`config.mk`:
```
export PLATFORM = ihp-sg13g2
export DESIGN_NAME = ahblite_interconnect
export DESIGN_NICKNAME = d
export VERILOG_FILES = /design/src/rtl/ahblite_interconnect_pkg.sv /design/src/rtl/ahblite_default_slave.sv /design/src/rtl/ahblite_interconnect.sv
export SDC_FILE = /design/constraint.sdc
export NUM_CORES = 1
export LEC_CHECK = 0
export BUFFER_PORTS_ARGS = -buffer_cell sg13g2_buf_2
export CAP_MARGIN = 0
export CORE_UTILIZATION = 30
export CTS_CLUSTER_SIZE = 5
export DETAILED_ROUTE_END_ITERATION = 6
export GPL_ROUTABILITY_DRIVEN = 1
export PLACE_DENSITY = 0.78
export SLEW_MARGIN = 40
export SYNTH_ARGS = -nofsm -noshare
export SYNTH_HDL_FRONTEND = slang
export SYNTH_SLANG_ARGS = --single-unit
```
`constraint.sdc`:
```
create_clock -name HCLK -period 0.9 [get_ports HCLK]
set_input_delay 0.045 -clock HCLK [delete_from_list [all_inputs] [get_ports HCLK]]
set_output_delay 0.045 -clock HCLK [all_outputs]
set_load 0.02 [all_outputs]
```
`src/rtl/ahblite_interconnect_pkg.sv`:
```
// ahblite_interconnect_pkg
//   Shared definitions for the AHB-Lite interconnect slice: default memory
//   map, the data-phase "default slave" select code, default-slave FSM
//   state encodings, HTRANS encodings and the address-match helper.
package ahblite_interconnect_pkg;

  // Default memory map (4 KiB windows starting at 0x4000_0000)
  localparam logic [31:0] DEF_S0_BASE = 32'h4000_0000;
  localparam logic [31:0] DEF_S0_MASK = 32'hFFFF_F000;
  localparam logic [31:0] DEF_S1_BASE = 32'h4000_1000;
  localparam logic [31:0] DEF_S1_MASK = 32'hFFFF_F000;
  localparam logic [31:0] DEF_S2_BASE = 32'h4000_2000;
  localparam logic [31:0] DEF_S2_MASK = 32'hFFFF_F000;
  localparam logic [31:0] DEF_S3_BASE = 32'h4000_3000;
  localparam logic [31:0] DEF_S3_MASK = 32'hFFFF_F000;

  // Data-phase select code meaning "built-in default slave"
  localparam logic [2:0] DSEL_DEFAULT = 3'd4;

  // Default-slave FSM states
  typedef enum logic [1:0] {
    DS_IDLE = 2'd0,
    DS_ERR1 = 2'd1,
    DS_ERR2 = 2'd2
  } ds_state_e;

  // HTRANS encodings
  localparam logic [1:0] HTRANS_IDLE   = 2'b00;
  localparam logic [1:0] HTRANS_BUSY   = 2'b01;
  localparam logic [1:0] HTRANS_NONSEQ = 2'b10;
  localparam logic [1:0] HTRANS_SEQ    = 2'b11;

  function automatic logic addr_match(input logic [31:0] addr,
                                      input logic [31:0] base,
                                      input logic [31:0] mask);
    return (addr & mask) == base;
  endfunction

endpackage

```
`src/rtl/ahblite_default_slave.sv`:
```
// ahblite_default_slave
//   Answers every access that decodes to no slave. Active transfers
//   (NONSEQ/SEQ) get the two-cycle AHB ERROR response; IDLE/BUSY get a
//   zero-wait OKAY.
// Ports:
//   HCLK, HRESETn   clock, asynchronous active-low reset
//   sel             address phase decodes to no slave
//   htrans          master HTRANS
//   hready          shared bus HREADY (address phase is taken only when 1)
//   hreadyout       default-slave HREADYOUT
//   hresp           default-slave HRESP
module ahblite_default_slave
  import ahblite_interconnect_pkg::*;
(
  input  logic       HCLK,
  input  logic       HRESETn,
  input  logic       sel,
  input  logic [1:0] htrans,
  input  logic       hready,
  output logic       hreadyout,
  output logic       hresp
);

  ds_state_e state, state_nxt;
  logic      err_req;

  // An unmapped active transfer whose address phase is being accepted
  assign err_req = hready && sel &&
                   ((htrans == HTRANS_NONSEQ) || (htrans == HTRANS_SEQ));

  always_ff @(posedge HCLK or negedge HRESETn) begin
    if (!HRESETn) state <= DS_IDLE;
    else          state <= state_nxt;
  end

  always_comb begin
    state_nxt = state;
    case (state)
      DS_IDLE: if (err_req) state_nxt = DS_ERR1;
      DS_ERR1: state_nxt = DS_ERR2;
      DS_ERR2: state_nxt = err_req ? DS_ERR1 : DS_IDLE;
      default: state_nxt = DS_IDLE;
    endcase
  end

  // Outputs depend on state only; hready feeds back from the bus mux, so
  // keeping this decode separate from next-state avoids a combinational loop.
  always_comb begin
    hreadyout = 1'b1;
    hresp     = 1'b0;
    case (state)
      DS_ERR1: begin
        hreadyout = 1'b0;
        hresp     = 1'b1;
      end
      DS_ERR2: hresp = 1'b1;
      default: ;
    endcase
  end

endmodule

```
`src/rtl/ahblite_interconnect.sv`:
```
// ahblite_interconnect
//   Single-master AHB-Lite address decoder, response multiplexer and
//   default slave for the Cortex-M0 peripheral bus.
// Ports:
//   HCLK, HRESETn  clock, asynchronous active-low reset
//   HADDR, HTRANS  master address phase
//   HSEL_S         per-slave select (bit i = slave i), address phase
//   HREADYOUT_S    per-slave HREADYOUT
//   HRESP_S        per-slave HRESP
//   HRDATA_S       per-slave read data, slave i at [32i+31:32i]
//   HREADY         shared ready to master and all slaves
//   HRESP, HRDATA  response and read data to master
module ahblite_interconnect
  import ahblite_interconnect_pkg::*;
#(
  parameter int          NSLV    = 4,
  parameter logic [31:0] S0_BASE = DEF_S0_BASE,
  parameter logic [31:0] S0_MASK = DEF_S0_MASK,
  parameter logic [31:0] S1_BASE = DEF_S1_BASE,
  parameter logic [31:0] S1_MASK = DEF_S1_MASK,
  parameter logic [31:0] S2_BASE = DEF_S2_BASE,
  parameter logic [31:0] S2_MASK = DEF_S2_MASK,
  parameter logic [31:0] S3_BASE = DEF_S3_BASE,
  parameter logic [31:0] S3_MASK = DEF_S3_MASK
) (
  input  logic                 HCLK,
  input  logic                 HRESETn,
  input  logic [31:0]          HADDR,
  input  logic [1:0]           HTRANS,
  output logic [NSLV-1:0]      HSEL_S,
  input  logic [NSLV-1:0]      HREADYOUT_S,
  input  logic [NSLV-1:0]      HRESP_S,
  input  logic [32*NSLV-1:0]   HRDATA_S,
  output logic                 HREADY,
  output logic                 HRESP,
  output logic [31:0]          HRDATA
);

  logic [2:0] dsel, dsel_nxt;
  logic       def_sel;
  logic       def_hreadyout;
  logic       def_hresp;

  // Address decode: lowest index wins on overlapping windows, so at most
  // one select is ever asserted. HTRANS is deliberately not qualified here.
  always_comb begin
    HSEL_S   = '0;
    dsel_nxt = DSEL_DEFAULT;
    if (addr_match(HADDR, S0_BASE, S0_MASK)) begin
      HSEL_S[0] = 1'b1;
      dsel_nxt  = 3'd0;
    end else if (addr_match(HADDR, S1_BASE, S1_MASK)) begin
      HSEL_S[1] = 1'b1;
      dsel_nxt  = 3'd1;
    end else if (addr_match(HADDR, S2_BASE, S2_MASK)) begin
      HSEL_S[2] = 1'b1;
      dsel_nxt  = 3'd2;
    end else if (addr_match(HADDR, S3_BASE, S3_MASK)) begin
      HSEL_S[3] = 1'b1;
      dsel_nxt  = 3'd3;
    end
  end

  assign def_sel = (dsel_nxt == DSEL_DEFAULT);

  // Data-phase select: a new address phase is taken only when HREADY is high
  always_ff @(posedge HCLK or negedge HRESETn) begin
    if (!HRESETn)    dsel <= DSEL_DEFAULT;
    else if (HREADY) dsel <= dsel_nxt;
  end

  ahblite_default_slave u_default_slave (
    .HCLK      (HCLK),
    .HRESETn   (HRESETn),
    .sel       (def_sel),
    .htrans    (HTRANS),
    .hready    (HREADY),
    .hreadyout (def_hreadyout),
    .hresp     (def_hresp)
  );

  // Response mux; codes 4..7 all route to the default slave, whose read
  // data is always zero.
  always_comb begin
    HREADY = def_hreadyout;
    HRESP  = def_hresp;
    HRDATA = '0;
    if (!dsel[2]) begin
      HREADY = HREADYOUT_S[dsel[1:0]];
      HRESP  = HRESP_S[dsel[1:0]];
      HRDATA = HRDATA_S[{dsel[1:0], 5'b0} +: 32];
    end
  end

endmodule

```
`ihp-sg13g2_excerpts/config.mk`:
```
# From ihp-sg13g2/config.mk (excerpt)
# The design's config.mk overrides what is set with ?=.
export DONT_USE_CELLS += \
sg13g2_lgcp_1 \
sg13g2_sighold \
sg13g2_slgcp_1 \
sg13g2_dfrbp_2
export IO_PLACER_V ?= Metal2
export IO_PLACER_H ?= Metal3
export CORE_MARGIN ?= 17.5
export PLACE_DENSITY ?= 0.65
export MIN_ROUTING_LAYER    ?= Metal2
export MAX_ROUTING_LAYER    ?= Metal5
```
`ihp-sg13g2_excerpts/tech.lef`:
```
# From ihp-sg13g2/lef/sg13g2_tech.lef (excerpt)
LAYER Metal2
  TYPE ROUTING ;
  DIRECTION VERTICAL ;
  PITCH 0.48 ;
  WIDTH 0.20 ;
END Metal2
LAYER Metal3
  TYPE ROUTING ;
  DIRECTION HORIZONTAL ;
  PITCH 0.42 ;
  WIDTH 0.20 ;
END Metal3
LAYER Metal4
  TYPE ROUTING ;
  DIRECTION VERTICAL ;
  PITCH 0.48 ;
  WIDTH 0.20 ;
END Metal4
LAYER Metal5
  TYPE ROUTING ;
  DIRECTION HORIZONTAL ;
  PITCH 0.42 ;
  WIDTH 0.20 ;
END Metal5
# From ihp-sg13g2/lef/sg13g2_stdcell.lef (excerpt)
SITE CoreSite
  CLASS CORE ;
  SIZE 0.48 BY 3.78 ;
END CoreSite
```
`ihp-sg13g2_excerpts/setRC.tcl`:
```
# From ihp-sg13g2/setRC.tcl (excerpt)
# kohm/um and pF/um, for estimates until the routed wires are extracted.
set_layer_rc -layer Metal2 -resistance 2.53519E-03 -capacitance 1.69121E-04
set_layer_rc -layer Metal3 -resistance 1.54329E-03 -capacitance 1.82832E-04
set_layer_rc -layer Metal4 -resistance 6.31424E-04 -capacitance 1.66454E-04
set_layer_rc -layer Metal5 -resistance 6.84051E-04 -capacitance 8.57431E-05
set_wire_rc -signal -resistance 2.07259E-03 -capacitance 1.73072E-04
set_wire_rc -clock -resistance 2.48603E-03 -capacitance 1.44812E-04
```
`ihp-sg13g2_excerpts/cells.lib`:
```
/* Excerpt of the cell library that the flow read, with its values unchanged. Cells: for some kinds
   of gate, the type with the most instances after synthesis (run 1). It also covers part of the
   worst setup path after synthesis (run 1). Some of that path's arcs have their delay table, in
   full. Everything else is left out. */
/* ihp-sg13g2/lib/sg13g2_stdcell_typ_1p20V_25C.lib */
library (sg13g2_stdcell_typ_1p20V_25C) {
  delay_model : table_lookup;
  capacitive_load_unit (1,pf);
  leakage_power_unit : "1pW";
  time_unit : "1ns";
  voltage_unit : "1V";
  nom_temperature : 25;
  nom_voltage : 1.2;
  operating_conditions (sg13g2_stdcell_typ_1p20V_25C) {
    process : 1;
    temperature : 25;
    voltage : 1.2;
  }
  lu_table_template (TIMING_DELAY_7x7ds1) {
    variable_1 : input_net_transition;
    variable_2 : total_output_net_capacitance;
  }
  cell (sg13g2_and2_1) {
    area : 9.072;
    cell_leakage_power : 137.61;
    pin (X) {
      direction : "output";
      function : "(A*B)";
    }
    pin (A) {
      direction : "input";
      capacitance : 0.00254256;
    }
    pin (B) {
      direction : "input";
      capacitance : 0.00253612;
    }
  }
  cell (sg13g2_buf_1) {
    area : 7.2576;
    cell_leakage_power : 110.317;
    pin (X) {
      direction : "output";
      function : "A";
    }
    pin (A) {
      direction : "input";
      capacitance : 0.00226339;
    }
  }
  cell (sg13g2_buf_8) {
    area : 23.5872;
    pin (X) {
      direction : "output";
      function : "A";
      timing () {
        related_pin : "A";
        timing_sense : positive_unate;
        timing_type : combinational;
        cell_fall (TIMING_DELAY_7x7ds1) {
          index_1 ("0.0186, 0.0966, 0.174, 0.3294, 0.6408, 1.263, 2.5074");
          index_2 ("0.001, 0.1872, 0.312, 0.5184, 0.864, 1.44, 2.4");
          values ( \
            "0.0630408, 0.128584, 0.164302, 0.222447, 0.319423, 0.480942, 0.749679", \
            "0.100198, 0.166951, 0.202729, 0.260967, 0.357986, 0.519298, 0.787991", \
            "0.124937, 0.193854, 0.229647, 0.287936, 0.384826, 0.546217, 0.814808", \
            "0.160674, 0.234479, 0.270332, 0.328381, 0.425315, 0.58644, 0.855168", \
            "0.209615, 0.292884, 0.329405, 0.386781, 0.483137, 0.643491, 0.912004", \
            "0.270826, 0.368124, 0.405768, 0.465241, 0.5607, 0.720198, 0.98756", \
            "0.347584, 0.465706, 0.509064, 0.569767, 0.666411, 0.82741, 1.09411" \
          );
        }
      }
    }
    pin (A) {
      direction : "input";
      capacitance : 0.00856578;
    }
  }
  cell (sg13g2_mux2_1) {
    area : 18.144;
    pin (X) {
      direction : "output";
      function : "(!S*A0)+(S*A1)";
      timing () {
        related_pin : "A0";
        timing_sense : positive_unate;
        timing_type : combinational;
        cell_rise (TIMING_DELAY_7x7ds1) {
          index_1 ("0.0186, 0.0966, 0.174, 0.3294, 0.6408, 1.263, 2.5074");
          index_2 ("0.001, 0.0234, 0.039, 0.0648, 0.108, 0.18, 0.3");
          values ( \
            "0.0777625, 0.147273, 0.190965, 0.26268, 0.382368, 0.581847, 0.913768", \
            "0.112718, 0.182556, 0.226343, 0.298075, 0.417865, 0.617136, 0.948978", \
            "0.136505, 0.207222, 0.25115, 0.32316, 0.442973, 0.642231, 0.974335", \
            "0.170835, 0.242963, 0.286643, 0.35909, 0.479003, 0.678387, 1.01013", \
            "0.218396, 0.296652, 0.339802, 0.411553, 0.53116, 0.730301, 1.06282", \
            "0.278558, 0.370748, 0.41202, 0.483438, 0.602774, 0.802315, 1.13396", \
            "0.350312, 0.463567, 0.511556, 0.583101, 0.703297, 0.902573, 1.23461" \
          );
        }
      }
    }
    pin (A0) {
      direction : "input";
      capacitance : 0.00278055;
    }
    pin (A1) {
      direction : "input";
      capacitance : 0.00288461;
    }
    pin (S) {
      direction : "input";
      capacitance : 0.00505031;
    }
  }
  cell (sg13g2_mux4_1) {
    area : 38.1024;
    cell_leakage_power : 464.975;
    pin (X) {
      direction : "output";
      function : "(A0*(!S0*!S1))+(A1*(S0*!S1))+(A2*(!S0*S1))+(A3*(S0*S1))";
    }
    pin (A0) {
      direction : "input";
      capacitance : 0.0027824;
    }
    pin (A1) {
      direction : "input";
      capacitance : 0.00275974;
    }
    pin (A2) {
      direction : "input";
      capacitance : 0.00278105;
    }
    pin (A3) {
      direction : "input";
      capacitance : 0.00284281;
    }
    pin (S0) {
      direction : "input";
      capacitance : 0.00824878;
    }
    pin (S1) {
      direction : "input";
      capacitance : 0.00501805;
    }
  }
  cell (sg13g2_nand4_1) {
    area : 10.8864;
    pin (Y) {
      direction : "output";
      function : "!(A*B*C*D)";
      timing () {
        related_pin : "C";
        timing_sense : negative_unate;
        timing_type : combinational;
        cell_fall (TIMING_DELAY_7x7ds1) {
          index_1 ("0.0186, 0.0966, 0.174, 0.3294, 0.6408, 1.263, 2.5074");
          index_2 ("0.001, 0.0234, 0.039, 0.0648, 0.108, 0.18, 0.3");
          values ( \
            "0.0791897, 0.257114, 0.379621, 0.581898, 0.920276, 1.48483, 2.42468", \
            "0.10484, 0.287102, 0.410026, 0.612881, 0.951772, 1.51633, 2.45636", \
            "0.122763, 0.31317, 0.436788, 0.639716, 0.978718, 1.5433, 2.48382", \
            "0.149237, 0.359991, 0.487556, 0.692292, 1.03187, 1.59691, 2.53813", \
            "0.184844, 0.43981, 0.57861, 0.793643, 1.13878, 1.70466, 2.64554", \
            "0.231357, 0.56474, 0.728882, 0.968928, 1.3381, 1.91894, 2.86522", \
            "0.305536, 0.750595, 0.96008, 1.24848, 1.67121, 2.30329, 3.28792" \
          );
        }
      }
    }
    pin (A) {
      direction : "input";
      capacitance : 0.00287103;
    }
    pin (B) {
      direction : "input";
      capacitance : 0.00301034;
    }
    pin (C) {
      direction : "input";
      capacitance : 0.00302907;
    }
    pin (D) {
      direction : "input";
      capacitance : 0.00299934;
    }
  }
}
```
=== After elaboration in Yosys (flattened, before gate mapping) ===
Cells that the tools add are included.

* Flip-flop bits (word level): 5
* Input bits: 172

* Order comparisons: 1
* Eq/ne operators: 10
* Shift operators: 1
* Mux-type cells: 23
* Reductions and logical operators: 5

{| class="wikitable"
|+ Operators with widths
! cell !! count
|-
| indexed part select 128 x 8 -> 32 bit || 1
|-
| equality test 20 x 19 -> 1 bit (second input constant) || 4
|-
| two-way mux 32 bit || 1
|-
| two-way mux 3 bit || 5
|-
| two-way mux 1 bit || 12
|-
| equality test 2 bit (second input constant) || 3
|-
| case mux 2 bit (3 select lines) || 1
|-
| binary-select mux 1 bit (select 2 bit) || 2
|-
| two-way mux 2 bit || 2
|-
| equality test 3 bit (second input constant) || 1
|-
| < comparator 2 x 3 -> 1 bit (second input constant) || 1
|-
| equality test 2 x 1 -> 1 bit (second input constant) || 1
|-
| logical AND 1 bit || 2
|-
| logical NOT 2 bit || 1
|-
| inequality test 2 x 1 -> 1 bit (second input constant) || 1
|-
| OR reduction 2 bit || 1
|-
| logical OR 1 bit || 1
|}

=== Depth between registers and ports, before layout ===
Gate-level depths: netlist (run 1).

* Depth after elaboration: 10
* Gate-level depth with buffers: 5
* Mapped depth without buffers: 4

=== Cells and area by module ===
From an unflattened synthesis (run 1), not the netlist that was laid out.

* Cell total of the unflattened synthesis: 115
* Area, all modules: 2,295.2 um^2

{| class="wikitable"
|+ By module, submodules not included
! module !! times used !! cells an instance !! area an instance (um^2) !! seq. area each (um^2)
|-
| ahblite_interconnect || 1 || 108 || 2,146.4 || 147.0
|-
| ahblite_default_slave || 1 || 7 || 148.8 || 98.0
|}

=== Least setup slack after synthesis (run 1) ===
No wires, ideal clock.

* Kind: register to register
* Start point: register dsel[0]
* End point: register dsel[0]
* Arrival: 0.828 ns
* Slack: -0.059 ns
* Stages on the path, launching flop included: 6
* Period minus slack after synthesis: 0.959 ns
* Cells stage by stage: dfrbpq_1 > buf_8 > mux4_1 > mux2_1 > nand4_1 > o21ai_1

* Word-level cells in the longest chain between the ends: 3

{| class="wikitable"
|+ RTL lines
! element !! line !! text
|-
| start, declared || ahblite_interconnect.sv:39 || <nowiki>logic [2:0] dsel, dsel_nxt;</nowiki>
|-
| start signal, assigned || ahblite_interconnect.sv:69 || <nowiki>else if (HREADY) dsel <= dsel_nxt;</nowiki>
|-
| binary-select mux 1 bit (select 2 bit) || ahblite_interconnect.sv:89 || <nowiki>HREADY = HREADYOUT_S[dsel[1:0]];</nowiki>
|-
| two-way mux 1 bit (implied by the code) || ahblite_interconnect.sv:89 ||
|-
| two-way mux 1 bit || ahblite_interconnect.sv:88 || <nowiki>if (!dsel[2]) begin</nowiki>
|-
| named net HREADY || ahblite_interconnect.sv:34 || <nowiki>output logic HREADY,</nowiki>
|}

The timed path passes the listed nets, and every way through them passes these cells. The select of a mux whose other input is x is not followed.
A chain may end at the register's enable or synchronous reset.

=== Worst setup path in the final report (run 1) ===
* Start point: register dsel[0]
* End point: output port HRDATA[25]

* Word-level cells in the longest chain between the ends: 2

{| class="wikitable"
|+ RTL lines
! element !! line !! text
|-
| indexed part select 128 x 8 -> 32 bit || ahblite_interconnect.sv:91 || <nowiki>HRDATA = HRDATA_S[{dsel[1:0], 5'b0} +: 32];</nowiki>
|-
| two-way mux 32 bit || ahblite_interconnect.sv:88 ||
|-
| end, declared || ahblite_interconnect.sv:36 || <nowiki>output logic [31:0] HRDATA</nowiki>
|}

No other way between the ends.

=== Cells and area after synthesis (run 1), for the excerpt's cell types ===
{| class="wikitable"
|+ Cells by type
! cell type !! count !! area of all instances (um^2)
|-
| mux4_1 || 34 || 1,295.5
|-
| and2_1 || 32 || 290.3
|-
| buf_1 || 7 || 50.8
|-
| nand4_1 || 2 || 21.8
|-
| buf_8 || 1 || 23.6
|-
| mux2_1 || 1 || 18.1
|-
| other types (15) || 39 || 566.1
|-
| all cells || 116 || 2,266.1
|}

=== Worst setup path after synthesis (run 1), arc by arc ===
No wires, ideal clock.

* Kind: register to register
* Launch clock arrival: 0.0000 ns

{| class="wikitable"
|+ Arc by arc
! cell type !! pins !! transitions !! input slew (ns) !! output load (pF) !! cell delay (ns) !! output arrival (ns)
|-
| dfrbpq_1 || CLK -> Q || rise -> fall || 0.0000 || 0.0084 || 0.1635 || 0.1635
|-
| buf_8 || A -> X || fall -> fall || 0.0358 || 0.0411 || 0.0854 || 0.2489
|-
| mux4_1 || S0 -> X || fall -> rise || 0.0313 || 0.0060 || 0.1998 || 0.4486
|-
| mux2_1 || A0 -> X || rise -> rise || 0.0466 || 0.0359 || 0.1950 || 0.6436
|-
| nand4_1 || C -> Y || rise -> fall || 0.1563 || 0.0031 || 0.1365 || 0.7801
|-
| o21ai_1 || B1 -> Y || fall -> rise || 0.0847 || 0.0014 || 0.0481 || 0.8282
|}

* Arrival: 0.8282 ns
* Data required time: 0.7687 ns
* Slack: -0.0594 ns

==> reports/summary.log, run 1 <==
INFO  floorplanning  floorplan.die_area=0.0149mm²
INFO  pwr            worst_ir_drop_vdd=1340µV
INFO  detailed_routing drc_markers=0
INFO  clocking       clockBufferDepth=2
INFO  placement      placed_area=0.00427mm²
INFO  final_layout   synthToLayoutAreaGrowth=116%
INFO  setup_path     timing.setup.critical_path_class=reg2out
INFO  detailed_routing post_drt_wl_per_cell=32.7µm
INFO  detailed_routing detail_route.first_pass.iterations=4
INFO  setup_path     worstPathRequired=0.85ns
INFO  detailed_routing drtIter0Drc=107
INFO  setup_path     max_fanout_on_critical_path=8
INFO  pwr            clock_power_share=20.1%
INFO  synth          average_size_of_a_mapped_cell=19.5µm²
INFO  sta            worst_clock_skew=0.00119ns
INFO  sta            totalNegativeSetupSlack=-3.74ns
INFO  synth          synth_fp_nets=288
INFO  final_layout   insertedDiodeCount=0
INFO  setup_path     crit_path_end_kind=output pin
INFO  detailed_routing antenna_violating_nets_post_route=0
INFO  grt            grt_pass1_wl=13800µm
INFO  sta            fmax=949MHz
INFO  final_layout   mostFrequentLayoutCells=sg13g2_buf_2, sg13g2_mux4_1, sg13g2_and2_1, sg13g2_buf_8, sg13g2_buf_1
INFO  pwr            power_frac_seq=35.0%
INFO  synth          synth_cell_type_count=21
INFO  flow_run       max_cap_violations=0
INFO  clocking       postCtsHoldBufs=0
INFO  pwr            p_comb_share=45.0%
INFO  final_layout   drive_above_1_share=69.1%
INFO  clocking       cts_tree=done
INFO  sta            fanout_violations=0
INFO  synth          postSynthCellCount=116
INFO  sta            setup_slack=-0.154ns
INFO  clocking       clk_root_buf=sg13g2_buf_4
INFO  final_layout   mostFrequentLayoutCell=sg13g2_buf_2
INFO  final_layout   final_core_utilization=68.2%
INFO  clocking       path_clk_slew=0.03ns
INFO  outcome        failed_checks=negative setup slack
INFO  final_layout   multi_input_area=0.00192mm²
INFO  grt            grt_pass1_vias=1827
INFO  sta            report.final.slew_viol_count=0
INFO  pwr            p_sw_share=20.0%
INFO  pwr            static-leakage-power=204nW
INFO  sta            slew_headroom=94.4%
INFO  sta            tightestPinTransition=0.141ns
INFO  grt            grt_antenna_before_repair=0
INFO  setup_path     timing.critical_path.from_type=register
INFO  synth          seq_area_frac_synth=10.8%
INFO  synth          synth.area.top_cells=sg13g2_mux4_1, sg13g2_and2_1, sg13g2_dfrbpq_1
INFO  hold_path      hold_path.class=in2reg
INFO  clocking       insertion_delay=0.16ns
INFO  floorplanning  floorplan.die.width=122µm
INFO  sta            timing.final.hold_violations=0
INFO  grt            grt.overflow.total=0
INFO  final_layout   n_fill_cell=336
INFO  floorplanning  die_h=122µm
INFO  pwr            switching_power=0.184mW
INFO  detailed_routing vias_per_cell=5.31
INFO  pwr            post-layout-total-power=0.918mW
INFO  sta            grt_setup_unrepaired=yes
INFO  synth          ys_seq_elements=5
INFO  placement      gp_congestion=0.637
INFO  floorplanning  floorplan.tapcells=0
INFO  synth          synth_area_leader_cell=sg13g2_mux4_1
INFO  pwr            cellPowerDensity=188mW/mm²
INFO  sta            layout_min_cycle_time=1.05ns
INFO  sta            setup_viol_count_final=36
INFO  clocking       clock_sinks=5
INFO  final_layout   post-route-cell-area=0.00490mm²
INFO  placement      port_buffers=196
INFO  final_layout   sequential_cell_area=249µm²
INFO  floorplanning  core_area=0.00719mm²
INFO  clocking       cts_made_buffers=3
INFO  final_layout   nets=506
INFO  floorplanning  placementRows=22
INFO  detailed_routing postRouteWirelength=10900µm
INFO  sta            timing.final.crit_share=117%
INFO  synth          synth-warning-count=1
INFO  synth          syn-cell-area=0.00227mm²
INFO  grt            grt.total_usage=8.40%
INFO  pwr            cellInternalPower=0.734mW
INFO  placement      estimated_wirelength_of_the_detail_placed_design=9190µm
INFO  placement      pre_cts_ws=-0.0555ns
INFO  grt            grt_start_max_net_pins=9
INFO  floorplanning  initial_core_util=31.5%
INFO  floorplanning  design.portCount=210
INFO  outcome        status=finished, violations left
INFO  setup_path     timing.critical_path.arrival=1.01ns
INFO  detailed_routing vias=1769
INFO  synth          synth_top_cell_area_share=57.2%
INFO  clocking       cts.htree.levels=1
## routing by layer
metal	share of wire, %	GRT usage, %	wire [µm]
Metal2	52	20.4	5630
Metal3	47	13.9	5110
Metal4	1.3	0.129	143
Metal5	0	0	0
## power groups by stage
stage	combinational, mW	clock (mW)	sequential [mW]
after floorplan	0.109	0	0.322
after global placement	0.351	0	0.323
after detailed placement	0.365	0	0.323
after CTS	0.389	0.186	0.321
after global routing	0.439	0.195	0.322
final	0.413	0.184	0.321
## layout make-up
class                   instances  area share (%)
clock inverters                 1           0.111
multi-input cells              92            39.2
inverters                       7           0.778
clock buffers                   3           0.889
flip-flops and latches          5            5.08
repair buffers                225            54.0
## cells by family after synthesis
family | count (synthesis) | share of synthesized area [%]
AO/OA/AOI/OAI | 4 | 1.68
AND/OR/NAND/NOR | 52 | 22.3
buffers and inverters | 19 | 6.57
multiplexers | 35 | 58.0
XOR/XNOR | 1 | 0.641
flip-flops | 5 | 10.8
## worst paths after layout
kind                           start                  endpoint  slack [ns]  cells after the start
min reg2reg                  dsel[2]                   dsel[2]        0.31                      2
max reg2reg                  dsel[0]                   dsel[0]       -0.05                      4
min                        HTRANS[1]  u_default_slave.state[0]        0.05                      2
min in group asynchronous    HRESETn  u_default_slave.state[1]        0.10                      1
max in group asynchronous    HRESETn                   dsel[0]        0.78                      1
max                          dsel[0]                HRDATA[25]       -0.15                      5
## stage by stage
step           hold WS [ns]  instances
6_report             0.0504        333
5_1_grt              0.0456        333
4_1_cts              0.0499        331
3_5_place_dp          0.215        325
3_3_place_gp          0.210        325
2_1_floorplan         0.142        116
## cell usage after synthesis (all sizes together)
cell type	count
nor4	2
mux4	34
o21ai	3
or2	1
mux2	1
xnor2	1
and4	1
nand4	2
nand2	1
nor3	6
nand2b	2
buf	12
a22oi	1
and2	32
nand3	2
dfrbpq	5
or4	3
inv	7
## state kept, by name, summed over array words and instances, names as in the netlist
register	flops
u_default_slave.state	2
dsel	3
## critical path: stages, from the launching register on
cell and delay [ns]:
sg13g2_dfrbpq_2 0.23, sg13g2_buf_2 0.12, sg13g2_buf_16 0.09, sg13g2_mux4_1 0.23
sg13g2_and2_1 0.09, sg13g2_buf_2 0.10
## repair_timing
| item | in CTS | in global routing |
|---|---|---|
| hold endpoints to repair | 0 | 0 |
| endpoints found under the setup margin | 39 | 39 |
| setup buffers | 2 | 3 |
| resized for setup | 19 | 28 |
| pin swaps | 3 | 1 |
Note: power is estimated with default switching activity, not from simulation.
==> inputs of run 2 (changes only) <==
--- a/config.mk
+++ b/config.mk
@@ -8,6 +8,7 @@
 export BUFFER_PORTS_ARGS = -buffer_cell sg13g2_buf_2
 export CAP_MARGIN = 0
 export CORE_UTILIZATION = 30
+export CTS_BUF_LIST = sg13g2_buf_16
 export CTS_CLUSTER_SIZE = 5
 export DETAILED_ROUTE_END_ITERATION = 6
 export GPL_ROUTABILITY_DRIVEN = 1
==> run 2 against run 1 <==
  * Global-route usage is essentially flat
  * Worst hold slack better by 0.044 ns
  * The flow still finishes with violations (negative setup slack)
  * Largest cell class unchanged
  * Cell count is 0.60% lower
  * Non-clock buffer count shrank 2
  * Critical endpoint unchanged
==> reports/summary.log, run 2 (synthesis results as in run 1) <==
INFO  outcome        status=finished, violations left
INFO  outcome        failed_checks=negative setup slack
INFO  final_layout   nets=504 [-0.40%]
INFO  detailed_routing antenna_violating_nets_post_route=0 [unchanged]
INFO  pwr            switching_power=0.223mW [+21%]
INFO  flow_run       max_cap_violations=0 [unchanged]
INFO  setup_path     timing.setup.critical_path_class=reg2out
INFO  sta            grt_setup_unrepaired=yes
INFO  setup_path     crit_path_end_kind=output pin
INFO  setup_path     cp_dominant_cell_by_count=sg13g2_buf_2
INFO  final_layout   largest_register=dsel
INFO  detailed_routing vias=1749 [-1.1%]
INFO  clocking       path_clk_slew=0.02ns [about the same]
INFO  floorplanning  floorplan.die.width=122µm [unchanged]
INFO  floorplanning  core_area=0.00719mm² [unchanged]
INFO  floorplanning  floorplan.die_area=0.0149mm² [unchanged]
INFO  setup_path     crit_slowest_cell=sg13g2_mux4_1
INFO  grt            grt_start_max_net_pins=9 [unchanged]
INFO  detailed_routing post_drt_wl_per_cell=32.7µm [about the same]
INFO  sta            layout_min_cycle_time=1.01ns [-0.0411 ns]
INFO  pwr            worst_ir_drop_vdd=1410µV [+4.7%]
INFO  floorplanning  initial_core_util=31.5% [unchanged]
INFO  detailed_routing detail_route.first_pass.iterations=4 [unchanged]
INFO  final_layout   max_reg_flops=3 [unchanged]
INFO  sta            timing.final.crit_share=113% [-4.6 points]
INFO  clocking       clock_sinks=5 [unchanged]
INFO  placement      estimated_wirelength_of_the_detail_placed_design=9190µm [unchanged]
INFO  final_layout   mostFrequentLayoutCells=sg13g2_buf_2, sg13g2_mux4_1, sg13g2_and2_1, sg13g2_buf_8, sg13g2_buf_16
INFO  placement      port_buffers=196 [unchanged]
INFO  floorplanning  placementRows=22 [unchanged]
INFO  clocking       cts_tree=done
INFO  clocking       clk_root_buf=sg13g2_buf_16
INFO  sta            timing.hold.ws=0.0945ns [+0.0441 ns]
INFO  clocking       postCtsHoldBufs=0 [unchanged]
INFO  grt            grt.total_usage=8.42% [+0.014 points]
INFO  sta            worst_clock_skew=0.0000572ns [-0.00114 ns]
INFO  sta            fmax=987MHz [+4.1%]
INFO  setup_path     cp_num_buf_inv=3 [unchanged]
INFO  setup_path     timing.critical_path.from_type=register
INFO  floorplanning  die_h=122µm [unchanged]
INFO  sta            report.final.slew_viol_count=0 [unchanged]
INFO  detailed_routing drtIter0Drc=118 [+10%]
INFO  setup_path     worst_path_dominant_cell_family=buffers and inverters
INFO  pwr            static-leakage-power=204nW [about the same]
INFO  sta            timing.final.hold_violations=0 [unchanged]
INFO  sta            slew_headroom=94.2% [-0.18 points]
INFO  sta            setup_viol_count_final=34 [-5.6%]
INFO  final_layout   synthToLayoutAreaGrowth=117%
INFO  detailed_routing postRouteWirelength=10800µm [-0.62%]
INFO  final_layout   insertedDiodeCount=0 [unchanged]
INFO  setup_path     path_cells=buf_2 -> buf_16 -> mux4_1 -> and2_1 -> buf_2
INFO  pwr            power_frac_seq=24.8% [-10 points]
INFO  pwr            cellPowerDensity=265mW/mm² [+41%]
INFO  detailed_routing drc_markers=0 [unchanged]
INFO  setup_path     timing.critical_path.arrival=0.97ns [-0.04 ns]
INFO  sta            fanout_violations=0 [unchanged]
INFO  grt            grt.overflow.total=0 [unchanged]
INFO  sta            tightestPinTransition=0.145ns [+0.00442 ns]
INFO  detailed_routing vias_per_cell=5.28 [-0.53%]
INFO  floorplanning  design.portCount=210 [unchanged]
INFO  grt            grt_pass1_vias=1823 [-0.22%]
INFO  final_layout   biggestRegsByFlops=dsel x3, u_default_slave.state x2
INFO  pwr            p_sw_share=17.1% [-2.9 points]
INFO  pwr            cellInternalPower=1.08mW [+47%]
INFO  clocking       cts_made_buffers=3 [unchanged]
INFO  sta            setup_slack=-0.113ns [+0.0411 ns]
INFO  setup_path     critical_path.max_stage_delay=0.23ns [about the same]
INFO  grt            grt_antenna_before_repair=0 [unchanged]
INFO  clocking       cts.htree.levels=1 [unchanged]
INFO  final_layout   post-route-cell-area=0.00492mm² [+0.37%]
INFO  clocking       insertion_delay=0.12ns [-0.04 ns]
INFO  hold_path      hold_path.class=in2reg
INFO  pwr            p_comb_share=30.1% [-15 points]
INFO  setup_path     max_fanout_on_critical_path=8 [unchanged]
INFO  placement      pre_cts_ws=-0.0555ns [unchanged]
INFO  final_layout   drive_above_1_share=68.9% [-0.19 points]
INFO  grt            grt_pass1_wl=13800µm [-0.15%]
INFO  placement      gp_congestion=0.637 [unchanged]
INFO  setup_path     worstPathRequired=0.85ns [about the same]
INFO  final_layout   mostFrequentLayoutCell=sg13g2_buf_2
INFO  placement      placed_area=0.00427mm² [unchanged]
INFO  pwr            clock_power_share=45.1% [+25 points]
INFO  floorplanning  floorplan.tapcells=0 [unchanged]
INFO  clocking       clockBufferDepth=2 [unchanged]
run 2: changes by cell type in the layout (fill, tap and decap cells not counted):
cell	change
sg13g2_buf_1	-1
sg13g2_buf_2	+1
sg13g2_buf_4	-3
sg13g2_buf_8	-1
sg13g2_nor3_1	+1
sg13g2_nor3_2	-1
sg13g2_buf_16	+2
run 2: path summary, 6_finish.rpt:
| check | depth (start not counted) | slack (ns) | start | end |
|---|---|---|---|---|
| worst max-delay path | 5 | -0.11 | dsel[0] | HRDATA[25] |
| worst min-delay path | 2 | 0.09 | HTRANS[1] | u_default_slave.state[0] |
| worst max register to register | 3 | 0.01 | dsel[0] | dsel[0] |
| min in group asynchronous | 1 | 0.14 | HRESETn | u_default_slave.state[1] |
| max in group asynchronous | 1 | 0.74 | HRESETn | dsel[0] |
| worst min register to register | 2 | 0.31 | dsel[2] | dsel[2] |
run 2: timing repair:
action	in CTS	in global routing
setup buffers	1	2
gates resized for setup	19	25
pin swaps	2	5
endpoints found under the hold margin	0	0
setup endpoints to repair	39	39
run 2: worst reg2reg max path, delay by kind of cell (launching register included):
family,cells,stage delay [ns]
AO/OA/AOI/OAI,1,0.10
multiplexers,2,0.45
flip-flops,1,0.22
run 2: area by class of cell:
type | count | area, µm²
flip-flops and latches | 5 | 249
clock inverters | 1 | 5.44
repair buffers | 223 | 2580
fillers | 335 | 2270
inverters | 7 | 38.1
multi-input cells | 92 | 1910
clock buffers | 3 | 136
run 2: metal layers:
metal,vias up,track usage [%],wire (µm)
Metal2,787,20.5,5590
Metal3,30,13.9,5100
Metal1,932,-,-
Metal4,0,0.129,126
Metal5,-,0,0
run 2: power groups by stage:
stage	sequential (mW)	combinational (mW)	clock, mW
floorplan	0.322	0.109	0
global placement	0.323	0.351	0
detailed placement	0.323	0.365	0
CTS	0.322	0.376	0.594
global route	0.323	0.417	0.605
finish	0.322	0.392	0.587
run 2: stage by stage:
stage	total power, mW	util [%]	std cells	setup TNS (ns)
finish	1.30	68.4	331	-2.11
global route	1.34	68.4	331	-3.70
CTS	1.29	64.4	330	-2.17
detailed placement	0.689	59.5	325	-0.490
global placement	0.674	59.5	325	-0.267
floorplan	0.431	-	116	-0.189
==> inputs of run 3 (changes only) <==
--- a/config.mk
+++ b/config.mk
@@ -5,14 +5,17 @@
 export SDC_FILE = /design/constraint.sdc
 export NUM_CORES = 1
 export LEC_CHECK = 0
+export ABC_CLOCK_PERIOD_IN_PS = 900
 export BUFFER_PORTS_ARGS = -buffer_cell sg13g2_buf_2
 export CAP_MARGIN = 0
-export CORE_UTILIZATION = 30
+export CELL_PAD_IN_SITES_DETAIL_PLACEMENT = 1
+export CELL_PAD_IN_SITES_GLOBAL_PLACEMENT = 2
+export CORE_UTILIZATION = 15
 export CTS_BUF_LIST = sg13g2_buf_16
 export CTS_CLUSTER_SIZE = 5
 export DETAILED_ROUTE_END_ITERATION = 6
 export GPL_ROUTABILITY_DRIVEN = 1
-export PLACE_DENSITY = 0.78
+export PLACE_DENSITY_LB_ADDON = 0.1
 export SLEW_MARGIN = 40
 export SYNTH_ARGS = -nofsm -noshare
 export SYNTH_HDL_FRONTEND = slang
==> run 3 against run 2 <==
  * The flow still finishes with violations (negative setup slack)
  * Die area is 68% higher
  * Clock-buffer cell count stayed put
  * Total power down 0.41%
  * Global-route usage decreased by 2.6 points
  * Largest cell class unchanged
  * Largest power group unchanged
==> reports/summary.log, run 3 (synthesis results as in run 1) <==
INFO  outcome        status=finished, violations left
INFO  outcome        failed_checks=negative setup slack
INFO  floorplanning  floorplan.die.width=158µm [+30%]
INFO  detailed_routing detail_route.first_pass.iterations=4 [unchanged]
INFO  floorplanning  initial_core_util=15.3% [-16 points]
INFO  grt            grt_start_max_net_pins=9 [unchanged]
INFO  setup_path     setup.worst_path.end=dsel[1]
INFO  sta            timing.final.hold_violations=0 [unchanged]
INFO  placement      gp_congestion=0.534 [-16%]
INFO  setup_path     r2r_setup_slack=-0.09ns [-0.10 ns]
INFO  detailed_routing postRouteWirelength=11700µm [+8.0%]
INFO  setup_path     worstPathRequired=0.89ns [+0.04 ns]
INFO  sta            fanout_violations=0 [unchanged]
INFO  floorplanning  design.portCount=210 [unchanged]
INFO  sta            timing.final.crit_share=110% [-2.7 points]
INFO  clocking       clk_root_buf=sg13g2_buf_16
INFO  pwr            cellPowerDensity=268mW/mm² [+1.1%]
INFO  grt            grt_antenna_before_repair=0 [unchanged]
INFO  clocking       clock_sinks=5 [unchanged]
INFO  setup_path     cp-startpoint=dsel[0]
INFO  sta            slew_headroom=93.6% [-0.62 points]
INFO  grt            grt.overflow.total=0 [unchanged]
INFO  final_layout   finish.cell_count_without_fillers=335 [+1.2%]
INFO  final_layout   nets=508 [+0.79%]
INFO  detailed_routing drc_markers=0 [unchanged]
INFO  pwr            clock_power_share=45.3% [+0.2 points]
INFO  sta            setup_slack=-0.0886ns [+0.0241 ns]
INFO  floorplanning  core_area=0.0148mm² [+110%]
INFO  pwr            post-layout-total-power=1.30mW [-0.41%]
INFO  pwr            static-leakage-power=642nW [+220%]
INFO  setup_path     timing.setup.critical_path_class=reg2reg
INFO  clocking       cts_tree=done
INFO  clocking       cts.htree.levels=1 [unchanged]
INFO  placement      dp_cells=324 [-0.31%]
INFO  pwr            power_frac_seq=24.9% [about the same]
INFO  pwr            p_comb_share=29.8% [-0.3 points]
INFO  detailed_routing antenna_violating_nets_post_route=0 [unchanged]
INFO  final_layout   insertedDiodeCount=0 [unchanged]
INFO  clocking       clockBufferDepth=2 [unchanged]
INFO  floorplanning  die_h=158µm [+30%]
INFO  detailed_routing drtIter0Drc=23 [-81%]
INFO  setup_path     ff2ff_path_depth=5 [+2]
INFO  setup_path     timing.critical_path.from_type=register
INFO  sta            fmax=1010MHz [+2.4%]
INFO  final_layout   drive_above_1_share=68.7% [-0.23 points]
INFO  setup_path     reg2reg_from=dsel[0]
INFO  floorplanning  floorplan.tapcells=0 [unchanged]
INFO  sta            setup_viol_count_final=37 [+8.8%]
INFO  sta            worst_clock_skew=0.0000785ns [+0.0000212 ns]
INFO  setup_path     timing.critical_path.arrival=0.98ns [about the same]
INFO  sta            report.final.slew_viol_count=0 [unchanged]
INFO  placement      estimated_wirelength_of_the_detail_placed_design=10600µm [+16%]
INFO  final_layout   synthToLayoutAreaGrowth=114%
INFO  sta            grt_setup_unrepaired=yes
INFO  pwr            p_sw_share=16.9% [-0.16 points]
INFO  grt            grt_pass1_wl=15900µm [+15%]
INFO  pwr            worst_ir_drop_vdd=2030µV [+44%]
INFO  floorplanning  placementRows=32 [+45%]
INFO  grt            grt.total_usage=5.82% [-2.6 points]
INFO  placement      port_buffers=196 [unchanged]
INFO  sta            totalNegativeSetupSlack=-1.41ns [+0.700 ns]
INFO  detailed_routing vias_per_cell=5.08 [-3.9%]
INFO  final_layout   largest_register=dsel
INFO  pwr            switching_power=0.220mW [-1.3%]
INFO  detailed_routing vias=1701 [-2.7%]
INFO  clocking       cts_made_buffers=3 [unchanged]
INFO  pwr            cellInternalPower=1.08mW [-0.27%]
INFO  final_layout   mostFrequentLayoutCell=sg13g2_buf_2
INFO  setup_path     crit_path_end_kind=register
INFO  detailed_routing post_drt_wl_per_cell=34.9µm [+6.7%]
INFO  final_layout   mostFrequentLayoutCells=sg13g2_buf_2, sg13g2_mux4_1, sg13g2_and2_1, sg13g2_buf_8, sg13g2_buf_1
INFO  clocking       path_clk_slew=0.02ns [about the same]
INFO  sta            layout_min_cycle_time=0.989ns [-0.0241 ns]
INFO  setup_path     max_fanout_on_critical_path=6 [-2]
INFO  clocking       postCtsHoldBufs=0 [unchanged]
INFO  hold_path      hold_path.class=in2reg
INFO  floorplanning  floorplan.die_area=0.0249mm² [+68%]
INFO  final_layout   max_reg_flops=3 [unchanged]
INFO  clocking       insertion_delay=0.12ns [about the same]
INFO  grt            grt_pass1_vias=2031 [+11%]
INFO  sta            tightestPinTransition=0.161ns [+0.0156 ns]
INFO  final_layout   biggestRegsByFlops=dsel x3, u_default_slave.state x2
INFO  flow_run       max_cap_violations=0 [unchanged]
INFO  setup_path     reg2reg_to=dsel[1]
[run 3: cell count changes in the layout (fill, tap and decap cells not counted), sizes merged]
cell	previous run	this run
buf	226	230
[run 3: layer usage]
metal / vias up / wire (µm) / track usage (%)
Metal1: 940 / - / -
Metal5: - / 0 / 0
Metal4: 0 / 7 / 0
Metal3: 2 / 5080 / 9.37
Metal2: 759 / 6600 / 14.4
[run 3: repair_timing]
action	4_1_cts	5_1_grt
setup endpoints to repair	40	42
setup buffers	6	2
resized for setup	24	14
pin swaps	2	6
[run 3: worst max-delay path, stage by stage (launching register included)]
cell             delay, ns
sg13g2_dfrbpq_2       0.19
sg13g2_buf_8          0.10
sg13g2_mux4_1         0.23
sg13g2_mux2_2         0.18
sg13g2_buf_1          0.08
sg13g2_o21ai_1        0.07
[run 3: final cells by class]
class / instances / area [µm²]
inverters: 7 / 38.1
flip-flops and latches: 5 / 249
clock buffers: 3 / 136
clock inverters: 1 / 5.44
repair buffers: 227 / 2500
fillers: 1081 / 9960
multi-input cells: 92 / 1920
[run 3: worst min path at each step]
stage,endpoint,start,cells past startpoint
after floorplan,dsel[0],HRESETn,0
after global placement,u_default_slave.state[0],HTRANS[1],2
after detailed placement,u_default_slave.state[0],HTRANS[1],2
after CTS,u_default_slave.state[0],HTRANS[1],2
after global routing,u_default_slave.state[0],HTRANS[1],2
final,u_default_slave.state[0],HTRANS[1],2
[run 3: power groups by stage]
stage | clock network, mW | registers (mW) | logic (mW)
2_1_floorplan | 0 | 0.322 | 0.109
3_3_place_gp | 0 | 0.323 | 0.355
3_5_place_dp | 0 | 0.324 | 0.366
4_1_cts | 0.592 | 0.323 | 0.371
5_1_grt | 0.607 | 0.324 | 0.414
6_report | 0.588 | 0.322 | 0.386
[run 3: through the flow]
step	hold WS, ns	util, %	setup slack, ns	area, µm²
CTS	0.0848	31.6	-0.0844	4680
floorplan	0.142	-	-0.00900	2270
global placement	0.211	28.7	-0.0894	4240
detailed placement	0.211	28.7	-0.0740	4240
finish	0.0894	32.7	-0.0886	4840
global route	0.0871	32.7	-0.134	4840
